**src/rtl/sin_gen_pkg.sv**
```systemverilog
// Shared types and defaults for the sine phase sequencer.
// The run FSM states and the status counter width live here.
package sin_gen_pkg;

    localparam int DW_DEF = 16;
    localparam int ERR_W  = 8;

    typedef enum logic [1:0] {
        IDLE,
        ISSUE,
        DRAIN,
        FINISH
    } state_t;

    function automatic logic [ERR_W-1:0] sat_inc(
        input logic [ERR_W-1:0] v
    );
        return (&v) ? v : v + 1'b1;
    endfunction

endpackage

```
**src/rtl/sin_phase_acc.sv**
```systemverilog
// Phase accumulator: loads a start phase and advances by a step.
// The addition wraps silently at DW bits.
module sin_phase_acc #(
    parameter int DW = 16
) (
    input  logic          clk,
    input  logic          rst,
    input  logic          load,
    input  logic          advance,
    input  logic [DW-1:0] init,
    input  logic [DW-1:0] step,
    output logic [DW-1:0] phase
);

    always_ff @(posedge clk or posedge rst) begin
        if (rst) begin
            phase <= '0;
        end else if (load) begin
            phase <= init;
        end else if (advance) begin
            phase <= phase + step;
        end
    end

endmodule

```
**src/rtl/sin_seq_ctrl.sv**
```systemverilog
// Run sequencer: issues phase words to a sine generator, tracks
// outstanding words, forwards returned samples and reports status.
module sin_seq_ctrl
    import sin_gen_pkg::*;
#(
    parameter int DW      = DW_DEF,
    parameter int MAX_OUT = 4,
    parameter int TIMEOUT = 255
) (
    input  logic             CLK,
    input  logic             RESET,
    input  logic             START,
    input  logic             STOP,
    input  logic [DW-1:0]    FTW,
    input  logic [DW-1:0]    PHASE_INIT,
    input  logic [15:0]      NUM_SAMPLES,
    output logic             ASO_VALID,
    output logic [DW-1:0]    ASO_DATA,
    input  logic             ASO_READY,
    input  logic             ASI_VALID,
    input  logic [DW-1:0]    ASI_DATA,
    input  logic             ASI_ERROR,
    output logic             OUT_VALID,
    output logic [DW-1:0]    OUT_DATA,
    output logic             BUSY,
    output logic             DONE,
    output logic             TIMEOUT_FLAG,
    output logic [ERR_W-1:0] ERR_CNT
);

    localparam int OW = 4;
    localparam int TW = $clog2(TIMEOUT + 1);

    state_t        state;
    state_t        state_n;
    logic [DW-1:0] ftw_q;
    logic [15:0]   num_q;
    logic [15:0]   num_eff;
    logic [15:0]   issued;
    logic [15:0]   issued_n;
    logic [OW-1:0] outst;
    logic [OW-1:0] outst_n;
    logic [TW-1:0] idle_cnt;
    logic [TW-1:0] idle_inc;
    logic          xfer;
    logic          acc;
    logic          start_ok;
    logic          tmo;
    logic          valid_n;

    sin_phase_acc #(
        .DW(DW)
    ) u_acc (
        .clk    (CLK),
        .rst    (RESET),
        .load   (start_ok),
        .advance(xfer),
        .init   (PHASE_INIT),
        .step   (ftw_q),
        .phase  (ASO_DATA)
    );

    always_comb begin
        xfer     = ASO_VALID & ASO_READY;
        // returns with nothing in flight are stray and get dropped
        acc      = ASI_VALID & (outst != '0);
        start_ok = (state == IDLE) & START;
        num_eff  = start_ok ? NUM_SAMPLES : num_q;
        issued_n = start_ok ? 16'd0 : issued + {15'd0, xfer};
        idle_inc = idle_cnt + 1'b1;

        unique case ({xfer, acc})
            2'b10:   outst_n = outst + 1'b1;
            2'b01:   outst_n = outst - 1'b1;
            default: outst_n = outst;
        endcase

        tmo = (state == DRAIN) && (outst != '0) && !acc
              && (idle_inc == TW'(TIMEOUT));

        state_n = state;
        unique case (state)
            IDLE: begin
                if (START) begin
                    state_n = (NUM_SAMPLES == 16'd0) ? FINISH : ISSUE;
                end
            end
            ISSUE: begin
                if (STOP || issued_n == num_q) begin
                    state_n = DRAIN;
                end
            end
            DRAIN: begin
                if (outst == '0 || tmo) begin
                    state_n = FINISH;
                end
            end
            FINISH: state_n = IDLE;
            default: state_n = IDLE;
        endcase

        // only a transfer can reduce the issue credit, so valid never
        // falls while a word is waiting unless STOP moved us out of ISSUE
        valid_n = (state_n == ISSUE) && (issued_n < num_eff)
                  && (outst_n < OW'(MAX_OUT));
    end

    always_ff @(posedge CLK or posedge RESET) begin
        if (RESET) begin
            state        <= IDLE;
            ftw_q        <= '0;
            num_q        <= '0;
            issued       <= '0;
            outst        <= '0;
            idle_cnt     <= '0;
            ASO_VALID    <= 1'b0;
            OUT_VALID    <= 1'b0;
            OUT_DATA     <= '0;
            BUSY         <= 1'b0;
            DONE         <= 1'b0;
            TIMEOUT_FLAG <= 1'b0;
            ERR_CNT      <= '0;
        end else begin
            state     <= state_n;
            BUSY      <= (state_n != IDLE);
            DONE      <= (state == FINISH);
            ASO_VALID <= valid_n;
            issued    <= issued_n;
            outst     <= tmo ? '0 : outst_n;
            OUT_VALID <= acc;

            if (acc) begin
                OUT_DATA <= ASI_DATA;
            end

            if (state == DRAIN && !acc && !tmo) begin
                idle_cnt <= idle_inc;
            end else begin
                idle_cnt <= '0;
            end

            if (start_ok) begin
                ftw_q        <= FTW;
                num_q        <= NUM_SAMPLES;
                ERR_CNT      <= '0;
                TIMEOUT_FLAG <= 1'b0;
            end else begin
                if (acc && ASI_ERROR) begin
                    ERR_CNT <= sat_inc(ERR_CNT);
                end
                if (tmo) begin
                    TIMEOUT_FLAG <= 1'b1;
                end
            end
        end
    end

endmodule

```
**config.mk**
```make
export PLATFORM = asap7
export DESIGN_NAME = sin_seq_ctrl
export DESIGN_NICKNAME = d
export VERILOG_FILES = /design/src/rtl/sin_gen_pkg.sv /design/src/rtl/sin_phase_acc.sv /design/src/rtl/sin_seq_ctrl.sv
export SDC_FILE = /design/constraint.sdc
export NUM_CORES = 1
export LEC_CHECK = 0
export BUFFER_PORTS_ARGS = -buffer_cell BUFx2_ASAP7_75t_R
export CAP_MARGIN = 30
export CELL_PAD_IN_SITES_DETAIL_PLACEMENT = 2
export CELL_PAD_IN_SITES_GLOBAL_PLACEMENT = 2
export CORE_MARGIN = 2
export CORE_UTILIZATION = 39
export CORNER = BC
export DETAILED_ROUTE_END_ITERATION = 8
export PLACE_DENSITY_LB_ADDON = 0.1
export SLEW_MARGIN = 10
export SYNTH_ARGS = -nofsm -noshare
export SYNTH_HDL_FRONTEND = slang
export SYNTH_SLANG_ARGS = --single-unit
```
**constraint.sdc**
```tcl
# times in ps, capacitances in fF
create_clock -name CLK -period 550 [get_ports CLK]
set_clock_uncertainty 15 [all_clocks]
set_input_delay 27.5 -clock CLK [delete_from_list [all_inputs] [get_ports CLK]]
set_output_delay 27.5 -clock CLK [all_outputs]
set_load 2 [all_outputs]
```
==> results of run 1 <==
## metal layers
layer	part of all wire	GRT usage
M7	0	0
M5	0.026	0.0153
M3	0.54	0.196
M6	0	0
M4	0.057	0.0220
M2	0.38	0.176
## where the power goes
part | internal, µW | leakage, µW | switching, µW
registers | 387 | 0.0121 | 143
logic | 538 | 0.0521 | 399
clock network | 59.9 | 0.00133 | 107
total | 985 | 0.0655 | 649
## metrics by stage
| stage | hold WS, ps | util | setup WS (ps) |
|---|---|---|---|
| finish | 4.92 | 0.510 | 122 |
| global route | 1.78 | 0.510 | 115 |
| CTS | 1.17 | 0.510 | 123 |
| detailed placement | 25.6 | 0.453 | 124 |
| global placement | 25.4 | 0.453 | 129 |
| floorplan | 16.9 | - | 140 |
## sequential cells by signal (all words and copies together), names as in the netlist
signal and count:
issued 16, ftw_q 16, ERR_CNT 8, state 2, TIMEOUT_FLAG 1, BUSY 1, num_q 16, idle_cnt 8
ASO_VALID 1, DONE 1, outst 4, u_acc.phase 16, OUT_VALID 1, OUT_DATA 16
## cell type report
cell class	instances	share of cell area
clock buffers	10	0.00915
clock inverters	6	0.00602
inverters	96	0.0340
multi-input cells	460	0.399
flip-flops and latches	107	0.322
well taps	116	0.0269
tie cells	107	0.0372
repair buffers	284	0.165
## worst register-to-register path: stages (launching register included)
cell and delay [ps]:
DFFASRHQNx1 63, OR2x2 25, OR5x2 49, OA31x2 22, OR3x1 23, INVx1 20
XNOR2x2 29, OR5x1 34, OR5x1 29, OR5x1 35, AO221x1 26, OA211x2 29
OA211x2 27
## cells in the final DEF, fill, tap and decap left out, drive strengths merged, types with 11 or more instances in the layout
cell	instances
TIEHI	107
OA21	55
OR2	24
XOR2	11
AND3	29
INV	101
OR4	13
NAND2	36
BUF	294
OR3	23
DFFASRHQN	107
XNOR2	41
AND2	53
AO21	66
NOR2	21
## logic make-up (layout without fill, tap and decap cells)
logic type,Yosys count,after routing,synth area share
flip-flops,107,107,0.413
other,1,107,0.000446
AO/OA/AOI/OAI,184,184,0.211
XOR/XNOR,52,52,0.0852
adder cells (fa/ha/maj),10,10,0.0156
buffers and inverters,135,396,0.0757
AND/OR/NAND/NOR,214,214,0.199
## worst min-delay path by stage
stage                                   startpoint                       end  slack [ps]  depth (start not counted)
after floorplan                     NUM_SAMPLES[9]        num_q[9]$_DFF_PP0_          17                          1
after global placement    TIMEOUT_FLAG$_DFFE_PP0P_  TIMEOUT_FLAG$_DFFE_PP0P_          25                          1
after detailed placement  TIMEOUT_FLAG$_DFFE_PP0P_  TIMEOUT_FLAG$_DFFE_PP0P_          26                          1
after CTS                          NUM_SAMPLES[15]       num_q[15]$_DFF_PP0_           1                          4
after global routing               NUM_SAMPLES[15]       num_q[15]$_DFF_PP0_           2                          4
final                              NUM_SAMPLES[15]       num_q[15]$_DFF_PP0_           5                          4
==> summary.md, run 1 <==
| Metric | Value |
|---|---|
| CP arrival | `462 ps` |
| Lkg Pwr | `0.0655 µW` |
| Area share of the largest cell type after synthesis | `0.413` |
| Final Cell Area | `126 µm²` |
| Area Growth Syn to Fin | `28.2%` |
| Global-route usage over all layers | `0.0852` |
| Placed cells | `1005` |
| WP data required | `584 ps` |
| Total Routed Length | `2790 µm` |
| # DRC | `0` |
| Die span in y | `19.9 µm` |
| Fin cells | `1186` |
| Initial Utilization | `0.398` |
| Avg Inst Size Synth | `0.140 µm²` |
| Critical path fanouts, max | `7` |
| Port bufs | `115` |
| Core area | `247 µm²` |
| ANT nets after route | `0` |
| Die Area | `395 µm²` |
| Wire length on M2 | `1050 µm` |
| Most common cell in the netlist | `DFFASRHQNx1` |
| Startpoint types | `flip-flop` |
| Post-CTS Hold Buffers | `165` |
| Layout fillers | `1733` |
| Post-Syn Instances | `703` |
| Worst VDD drop | `4740 µV` |
| Post-CTS setup buffer count | `0` |
| CTS tree | `built` |
| Critical path's top delay family | `simple AND/OR/NAND/NOR gates` |
| DP Area | `112 µm²` |
| Total number of vias | `7848` |
| Worst R2R Start | `issued[0]$_DFF_PP0_` |
| CTS Root Cell | `BUFx4` |
| Worst path cell trace | `OR2x2, OR5x2, OA31x2, OR3x1, INVx1, XNOR2x2, OR5x1, OR5x1, OR5x1, AO221x1, OA211x2, OA211x2` |
| Power, Total | `1630 µW` |
| Ys flop type | `DFFASRHQNx1` |
| Sequential-to-total area share from yosys stat | `0.413` |
| Max-Cap Viols | `0` |
| Critical Path Start | `issued[0]$_DFF_PP0_` |
| Critical path class | `reg -> reg` |
| Status | `finished clean` |
| #FFs+latches synth | `107` |
| Async set-reset flop share out of synthesis | `1.00` |
| Final setup TNS | `0 ps` |
| Share of cells above drive strength 1 | `0.488` |
| M4 routed WL | `160 µm` |
| Worst slew margin | `0.305` |
| RSZ-0062 raised after global routing | `no` |
| Register area | `40.6 µm²` |
| Synth cell types | `46` |
| H-tree Lvls | `3` |
| Num CTS Buffers | `9` |
| Slowest cell on crit path | `DFFASRHQNx1` |
| Width of the die | `19.9 µm` |
| Starting DRC count in detailed routing | `157` |
| CP endpoint kind | `flip-flop` |
| Crit path top cell by count | `OR5x1` |
| Post-synth top area cell | `DFFASRHQNx1` |
| Most common library cells after synthesis | `DFFASRHQNx1, INVx1, AO21x1` |
| Drt via density | `6.62` |
| Final Max Tran Viols | `0` |
| Dpl hpwl | `1910 µm` |
| Vias in the first global route | `7930` |
| Max frequency | `2340 MHz` |
| Final period util | `0.778` |
| Worst Hold Class | `in -> reg` |
| Standard-cell rows | `58` |
| Largest net degree at the start of global routing | `62` |
| Worst setup path end | `ASO_VALID$_DFF_PP0_` |
| Worst-Margin Slew | `222 ps` |
| Sink Count | `107` |
| Overflow after GRT | `0` |
| Diodes inserted | `0` |
| DR WL M3 | `1510 µm` |
| Max stage delay on crit path | `63 ps` |
| First-pass GRT wire length | `4340 µm` |
| Multi-input gate area | `50.3 µm²` |
| GP Congestion | `0.572` |
| Setup Viol. Count Final | `0` |
| Synth warnings | `1` |
| 1st-pass router iterations | `4` |
| R2r setup slk | `122 ps` |
| Final Hold Viols | `0` |
| Worst skew pair latency | `52 ps` |
| Resized Gates After CTS | `0` |
| Clk buf depth | `2` |
| DR WL/cell | `2.35 µm` |
| Synth top area cells | `DFFASRHQNx1, XNOR2x2, AO21x1` |
| Reg2Reg Capture Point | `ASO_VALID$_DFF_PP0_` |
| Final min period | `428 ps` |
| Critical path depth | `12` |
| Pwr dens | `13000 mW/mm²` |
| Io pins | `116` |
| Bufs and invs on worst path | `1` |
| Clock slew at reported path FFs | `26 ps` |
| Post-Syn Area | `98.2 µm²` |
| R2r worst-path depth | `12` |
| NumNets Final | `1139` |
Note: power is estimated with default switching activity, not from simulation.
==> run 2: changes to the inputs <==
==> constraint.sdc (replaced) <==
# times in ps, capacitances in fF
create_clock -name CLK -period 440 [get_ports CLK]
set_clock_uncertainty 15 [all_clocks]
set_input_delay 22 -clock CLK [delete_from_list [all_inputs] [get_ports CLK]]
set_output_delay 22 -clock CLK [all_outputs]
set_load 2 [all_outputs]
==> run 2 against run 1 <==
  * Clock-buffer cell count did not move
  * Via count up 2.0%
  * Final cell count grew 2.3%
  * Critical path type unchanged
  * Critical endpoint unchanged
==> summary.md, run 2 (same netlist as run 1, synthesis figures left out) <==
| Metric | Value |
|---|---|
| Status | `finished clean` |
| Final Hold Viols | `0 (unchanged)` |
| Lkg Pwr | `0.0674 µW (+2.9%)` |
| Worst Hold Class | `in -> reg` |
| Worst R2R Start | `issued[1]$_DFF_PP0_` |
| Worst-Margin Slew | `179 ps (-43.3 ps)` |
| Largest net degree at the start of global routing | `58 (-6.5%)` |
| DR WL/cell | `2.33 µm (-1.0%)` |
| Hold Path End | `num_q[8]$_DFF_PP0_` |
| Max frequency | `2390 MHz (+2.2%)` |
| ANT nets after route | `0 (unchanged)` |
| CTS tree | `built` |
| Num CTS Buffers | `9 (unchanged)` |
| Final setup TNS | `0 ps (unchanged)` |
| CP arrival | `451 ps (-11 ps)` |
| Port bufs | `115 (unchanged)` |
| Die Area | `395 µm² (unchanged)` |
| Vias in the first global route | `8079 (+1.9%)` |
| Switching Fraction | `0.400 (+0.00270)` |
| Int Power | `1240 µW (+26%)` |
| Final Max Tran Viols | `0 (unchanged)` |
| CTS Root Cell | `BUFx4` |
| Resized Gates After CTS | `0 (unchanged)` |
| Share of cells above drive strength 1 | `0.500 (+0.0126)` |
| Final period util | `0.951 (+0.173)` |
| Critical path class | `reg -> reg` |
| Worst slew margin | `0.441 (+0.135)` |
| Io pins | `116 (unchanged)` |
| Clock group share of total power | `0.107 (+0.005)` |
| Clock slew at reported path FFs | `26 ps (about the same)` |
| Initial Utilization | `0.398 (unchanged)` |
| Global-route usage over all layers | `0.0863 (+0.00114)` |
| Drt via density | `6.60 (-0.31%)` |
| Comb pwr share | `0.575 (+0.002)` |
| Worst skew pair latency | `54 ps (+2 ps)` |
| Reg2Reg Capture Point | `ASO_VALID$_DFF_PP0_` |
| Standard-cell rows | `58 (unchanged)` |
| # DRC | `0 (unchanged)` |
| Worst VDD drop | `5890 µV (+24%)` |
| Final design utilization | `0.519 (+0.00892)` |
| Worst Hold Path Cells | `5 (+1)` |
| Most common library cell in the layout ignoring fill and taps | `BUFx2` |
| Area Growth Syn to Fin | `30.5%` |
| R2r worst-path depth | `12 (unchanged)` |
| Overflow after GRT | `0 (unchanged)` |
| GR Layer Usage M3 | `0.196 (-0.000455)` |
| Sink Count | `107 (unchanged)` |
| Hold wc startpoint | `NUM_SAMPLES[8]` |
| Commonest non-fill, non-tap cells in the layout | `BUFx2, DFFASRHQNx1, TIEHIx1` |
| Sw power | `830 µW (+28%)` |
| Starting DRC count in detailed routing | `163 (+3.8%)` |
| R2r setup slk | `21 ps (-101 ps)` |
| Clk buf depth | `2 (unchanged)` |
| Part of the power in registers | `0.318 (-0.006)` |
| CP endpoint kind | `flip-flop` |
| Diodes inserted | `0 (unchanged)` |
| Pwr dens | `16200 mW/mm² (+25%)` |
| Die span in y | `19.9 µm (unchanged)` |
| Dpl hpwl | `1860 µm (-2.4%)` |
| Critical path fanouts, max | `7 (unchanged)` |
| 1st-pass router iterations | `3 (-1)` |
| Final min period | `419 ps (-9.30 ps)` |
| GRT M2 Usage | `0.181 (+0.00499)` |
| NumNets Final | `1166 (+2.4%)` |
| RSZ-0062 raised after global routing | `no` |
| Core area | `247 µm² (unchanged)` |
| Fin cells | `1213 (+2.3%)` |
| Max-Cap Viols | `0 (unchanged)` |
| Setup Viol. Count Final | `0 (unchanged)` |
| GP Congestion | `0.556 (-2.8%)` |
| Total Routed Length | `2830 µm (+1.2%)` |
| Gr busiest metal | `M3` |
| First-pass GRT wire length | `4410 µm (+1.5%)` |
| Total number of vias | `8002 (+2.0%)` |
| Width of the die | `19.9 µm (unchanged)` |
| WP data required | `473 ps (-112 ps)` |
| Startpoint types | `flip-flop` |
| H-tree Lvls | `3 (unchanged)` |
| GR Util M4 | `0.0175 (-0.00457)` |
| Placed cells | `1010 (+0.50%)` |
| Critical Path Start | `issued[1]$_DFF_PP0_` |
## run 2: changes by cell type in the layout (fill, tap and decap cells not counted), sizes merged
cell and change:
BUF +27
## run 2: critical path: stages, from the launching register on
cell	delay, ps
DFFASRHQNx1	53
OR2x2	24
OR5x2	49
OA31x2	21
OR3x1	23
INVx1	19
XNOR2x2	28
OR5x1	34
OR5x1	31
OR5x1	36
AO221x1	26
OA211x2	29
OA211x2	27
## run 2: power groups by stage
| stage | Sequential (µW) | Clock [µW] | Combinational [µW] |
|---|---|---|---|
| final | 660 | 222 | 1190 |
| after detailed placement | 666 | 0 | 1100 |
| after floorplan | 613 | 0 | 1000 |
| after global placement | 663 | 0 | 1080 |
| after CTS | 657 | 223 | 1190 |
| after global routing | 671 | 234 | 1250 |
## run 2: worst max path at each step
stage / cells past startpoint / end / slack [ps]
after floorplan: 14 / ASO_VALID$_DFF_PP0_ / 30
after global placement: 12 / ASO_VALID$_DFF_PP0_ / 30
after detailed placement: 12 / ASO_VALID$_DFF_PP0_ / 26
after CTS: 12 / ASO_VALID$_DFF_PP0_ / 22
after global routing: 12 / ASO_VALID$_DFF_PP0_ / 15
final: 12 / ASO_VALID$_DFF_PP0_ / 21
## run 2: layout make-up
cell class	count	area (µm²)
Multi-Input combinational cell	460	50.3
Tap cell	116	3.38
Fill cell	1761	119
Timing Repair Buffer	311	22.9
Clock inverter	6	0.860
Clock buffer	10	1.15
Sequential cell	107	40.6
Tie cell	107	4.68
Inverter	96	4.29
## run 2: per-layer routing
metal	wire length, µm	part of all wire
M6	0	0
M4	160	0.057
M7	0	0
M3	1510	0.53
M5	92	0.033
M2	1060	0.38
## run 2: through the flow
step	area [µm²]	hold WS [ps]	power, µW	setup slack (ps)
after floorplan	103	11.4	1610	30.4
after global placement	112	23.4	1750	29.9
final	128	2.93	2080	21.4
after CTS	128	0.000208	2070	21.9
after detailed placement	112	23.6	1760	26.0
after global routing	128	0.0130	2150	15.0
## run 2: timing repair
action	CTS	global route
hold endpoints to repair	101	4
setup buffers	0	0
hold buffers	183	4
==> run 3: changes to the inputs <==
--- a/config.mk
+++ b/config.mk
@@ -17,4 +17,6 @@
 export SLEW_MARGIN = 10
 export SYNTH_ARGS = -nofsm -noshare
 export SYNTH_HDL_FRONTEND = slang
+export SYNTH_HIERARCHICAL = 1
+export SYNTH_MINIMUM_KEEP_SIZE = 0
 export SYNTH_SLANG_ARGS = --single-unit
==> run 3 against run 2 <==
  * Critical path depth is 1 lower
  * Power is 9.2% higher
  * Routed wire length is 15% higher
  * Sequential power is 11% lower
  * First-iteration DRC count is 11% higher
  * Via count is 13% higher
  * Global-route usage is 0.39 points higher
  * Final cell count is 9.8% higher
  * Register-to-register slack better by 66 ps
  * Non-clock buffer count is 17 higher
  * Area after synthesis is 8.6% higher
  * Flip-flop and latch count stayed put
==> summary.md, run 3 <==
| Metric | Value |
|---|---|
| Status | `finished clean` |
| Width of the die | `20.5 µm (+3.4%)` |
| Port bufs | `115 (unchanged)` |
| Worst slew margin | `0.432 (-0.00878)` |
| Sink Count | `107 (unchanged)` |
| Critical path class | `reg -> reg` |
| Synth warnings | `33 (+32)` |
| Ys flop type | `DFFASRHQNx1` |
| Worst Hold Class | `in -> reg` |
| Total Routed Length | `3250 µm (+15%)` |
| 1st-pass router iterations | `4 (+1)` |
| Share of cells above drive strength 1 | `0.480 (-0.0203)` |
| ANT nets after route | `0 (unchanged)` |
| Num CTS Buffers | `9 (unchanged)` |
| Largest net degree at the start of global routing | `51 (-12%)` |
| RSZ-0062 raised after global routing | `no` |
| DR WL M3 | `1760 µm (+17%)` |
| Drt via density | `6.81 (+3.3%)` |
| Worst-Margin Slew | `182 ps (+2.81 ps)` |
| Compound-gate portion of the synthesized area | `0.228 (+0.0169)` |
| Post-Syn Area | `107 µm² (+8.6%)` |
| Core area | `267 µm² (+8.1%)` |
| Die span in y | `20.5 µm (+3.4%)` |
| M4 routed WL | `178 µm (+11%)` |
| Setup Viol. Count Final | `0 (unchanged)` |
| Synth top area cells | `DFFASRHQNx1, OA21x2, AO21x1` |
| Standard-cell rows | `60 (+3.4%)` |
| Max-Cap Viols | `0 (unchanged)` |
| XOR/XNOR Fraction of Synth Area | `0.0547 (-0.0306)` |
| Most common library cells after synthesis | `INVx1, DFFASRHQNx1, AO21x1` |
| CP endpoint kind | `flip-flop` |
| Largest family of logic cells by synthesized area | `simple AND/OR/NAND/NOR gates` |
| Most common cell in the netlist | `INVx1` |
| Max frequency | `2840 MHz (+19%)` |
| First-pass GRT wire length | `4970 µm (+13%)` |
| Clk buf depth | `2 (unchanged)` |
| Simple-gate area share of the yosys netlist | `0.246 (+0.0475)` |
| CTS tree | `built` |
| Clock slew at reported path FFs | `28 ps (+2 ps)` |
| Final min period | `352 ps (-66.4 ps)` |
| Pwr dens | `16400 mW/mm² (+1.0%)` |
| Post-Syn Instances | `795 (+13%)` |
| Global-route usage over all layers | `0.0902 (+0.00392)` |
| Adder-Cell Fraction of Synth Area | `0.00875 (-0.00684)` |
| Worst VDD drop | `7060 µV (+20%)` |
| Vias in the first global route | `8941 (+11%)` |
| WP data required | `465 ps (-8 ps)` |
| R2r setup slk | `88 ps (+66 ps)` |
| Critical path fanouts, max | `17 (+10)` |
| Total number of vias | `9076 (+13%)` |
| Layout fillers | `1952 (+11%)` |
| Dpl ws | `95.8 ps (+69.8 ps)` |
| Area share of the largest cell type after synthesis | `0.380 (-0.0328)` |
| CP arrival | `377 ps (-75 ps)` |
| Lkg Pwr | `0.0727 µW (+7.9%)` |
| Worst skew pair latency | `55 ps (about the same)` |
| Final period util | `0.800 (-0.151)` |
| DR WL/cell | `2.44 µm (+4.7%)` |
| #FFs+latches synth | `107 (unchanged)` |
| Fin worst setup slack | `87.8 ps (+66.4 ps)` |
| Initial Utilization | `0.400 (+0.00211)` |
| Final Hold Viols | `0 (unchanged)` |
| Dpl hpwl | `2090 µm (+12%)` |
| Post-CTS setup buffer count | `0 (unchanged)` |
| NumNets Final | `1280 (+9.8%)` |
| Wire length on M2 | `1200 µm (+13%)` |
| Async set-reset flop share out of synthesis | `1.00 (unchanged)` |
| # DRC | `0 (unchanged)` |
| Diodes inserted | `0 (unchanged)` |
| H-tree Lvls | `3 (unchanged)` |
| Area Growth Syn to Fin | `29.9%` |
| Starting DRC count in detailed routing | `181 (+11%)` |
| Startpoint types | `flip-flop` |
| Overflow after GRT | `0 (unchanged)` |
| GP Congestion | `0.556 (about the same)` |
| Post-synth top area cell | `DFFASRHQNx1` |
| Commonest non-fill, non-tap cells in the layout | `BUFx2, INVx1, DFFASRHQNx1, TIEHIx1, AO21x1` |
| Die Area | `422 µm² (+6.9%)` |
| CTS Root Cell | `BUFx4` |
| Final Max Tran Viols | `0 (unchanged)` |
| Avg Inst Size Synth | `0.134 µm² (-3.9%)` |
| Sequential-to-total area share from yosys stat | `0.380 (-0.0328)` |
| Io pins | `116 (unchanged)` |
| Most common library cell in the layout ignoring fill and taps | `BUFx2` |
| Synth cell types | `53 (+15%)` |
| Final setup TNS | `0 ps (unchanged)` |
run 3: per-layer routing:
| layer | vias up | GRT usage | part of all wire |
|---|---|---|---|
| M1 | 3413 | - | - |
| M2 | 5164 | 0.190 | 0.37 |
| M3 | 403 | 0.204 | 0.54 |
| M4 | 96 | 0.0170 | 0.055 |
| M5 | 0 | 0.0241 | 0.033 |
| M6 | 0 | 0 | 0 |
| M7 | - | 0 | 0 |
run 3: layout make-up:
class | instances | area, µm² | area share
Inverter | 128 | 5.80 | 0.0419
Sequential cell | 107 | 40.6 | 0.293
Clock buffer | 9 | 0.919 | 0.00663
Timing Repair Buffer | 328 | 24.1 | 0.174
Tie cell | 107 | 4.68 | 0.0338
Clock inverter | 7 | 1.63 | 0.0118
Multi-Input combinational cell | 526 | 57.3 | 0.414
Tap cell | 120 | 3.50 | 0.0253
run 3: kinds of logic (layout without fill, tap and decap cells):
family,count (synthesis),after routing
AOI/OAI and AO/OA,208,208
adders and majority gates,6,6
and+or+nand+nor,276,276
xor gates and xnor gates,36,36
buffers and inverters,160,472
other,2,107
DFF,107,107
run 3: worst paths after layout:
path	startpoint	end	cells past startpoint
min reg2reg	TIMEOUT_FLAG$_DFFE_PP0P_	TIMEOUT_FLAG$_DFFE_PP0P_	2
max reg2reg	outst[2]$_DFF_PP0_	ASO_VALID$_DFF_PP0_	11
min in group asynchronous	RESET	u_acc/phase[1]$_DFFE_PP0P_	4
max in group asynchronous	RESET	state[1]$_DFF_PP0_	5
max	outst[2]$_DFF_PP0_	ASO_VALID$_DFF_PP0_	11
min	ASI_DATA[13]	OUT_DATA[13]$_DFFE_PP0P_	5
run 3: critical path, cell delays in order (launching register included):
cell and delay, ps:
DFFASRHQNx1 53, AND4x1 23, INVx1 43, NAND2x1 24, NOR2x1 26, FAx1 25, OR4x1 40, OR2x2 23
OAI21x1 5, AO21x1 15, AND3x1 17, AND4x2 25
run 3: timing repair:
| action | CTS | global route |
|---|---|---|
| resized for setup | 0 | 0 |
| hold buffers | 202 | 4 |
| endpoints found under the hold margin | 133 | 4 |
run 3: power by group:
part / switching, µW / internal [µW]
Sequential: 106 / 484
Clock: 154 / 67.5
Combinational: 718 / 736
Total: 978 / 1290
run 3: per-stage QoR:
step	cell area [µm²]	hold WS [ps]	cells	util	total power (µW)
floorplan	111	9.30	900	-	1750
global placement	121	21.0	1110	0.453	1930
detailed placement	121	21.4	1110	0.453	1940
CTS	138	0.000937	1328	0.518	2250
global route	139	0.0975	1332	0.519	2350
finish	139	2.35	1332	0.519	2270
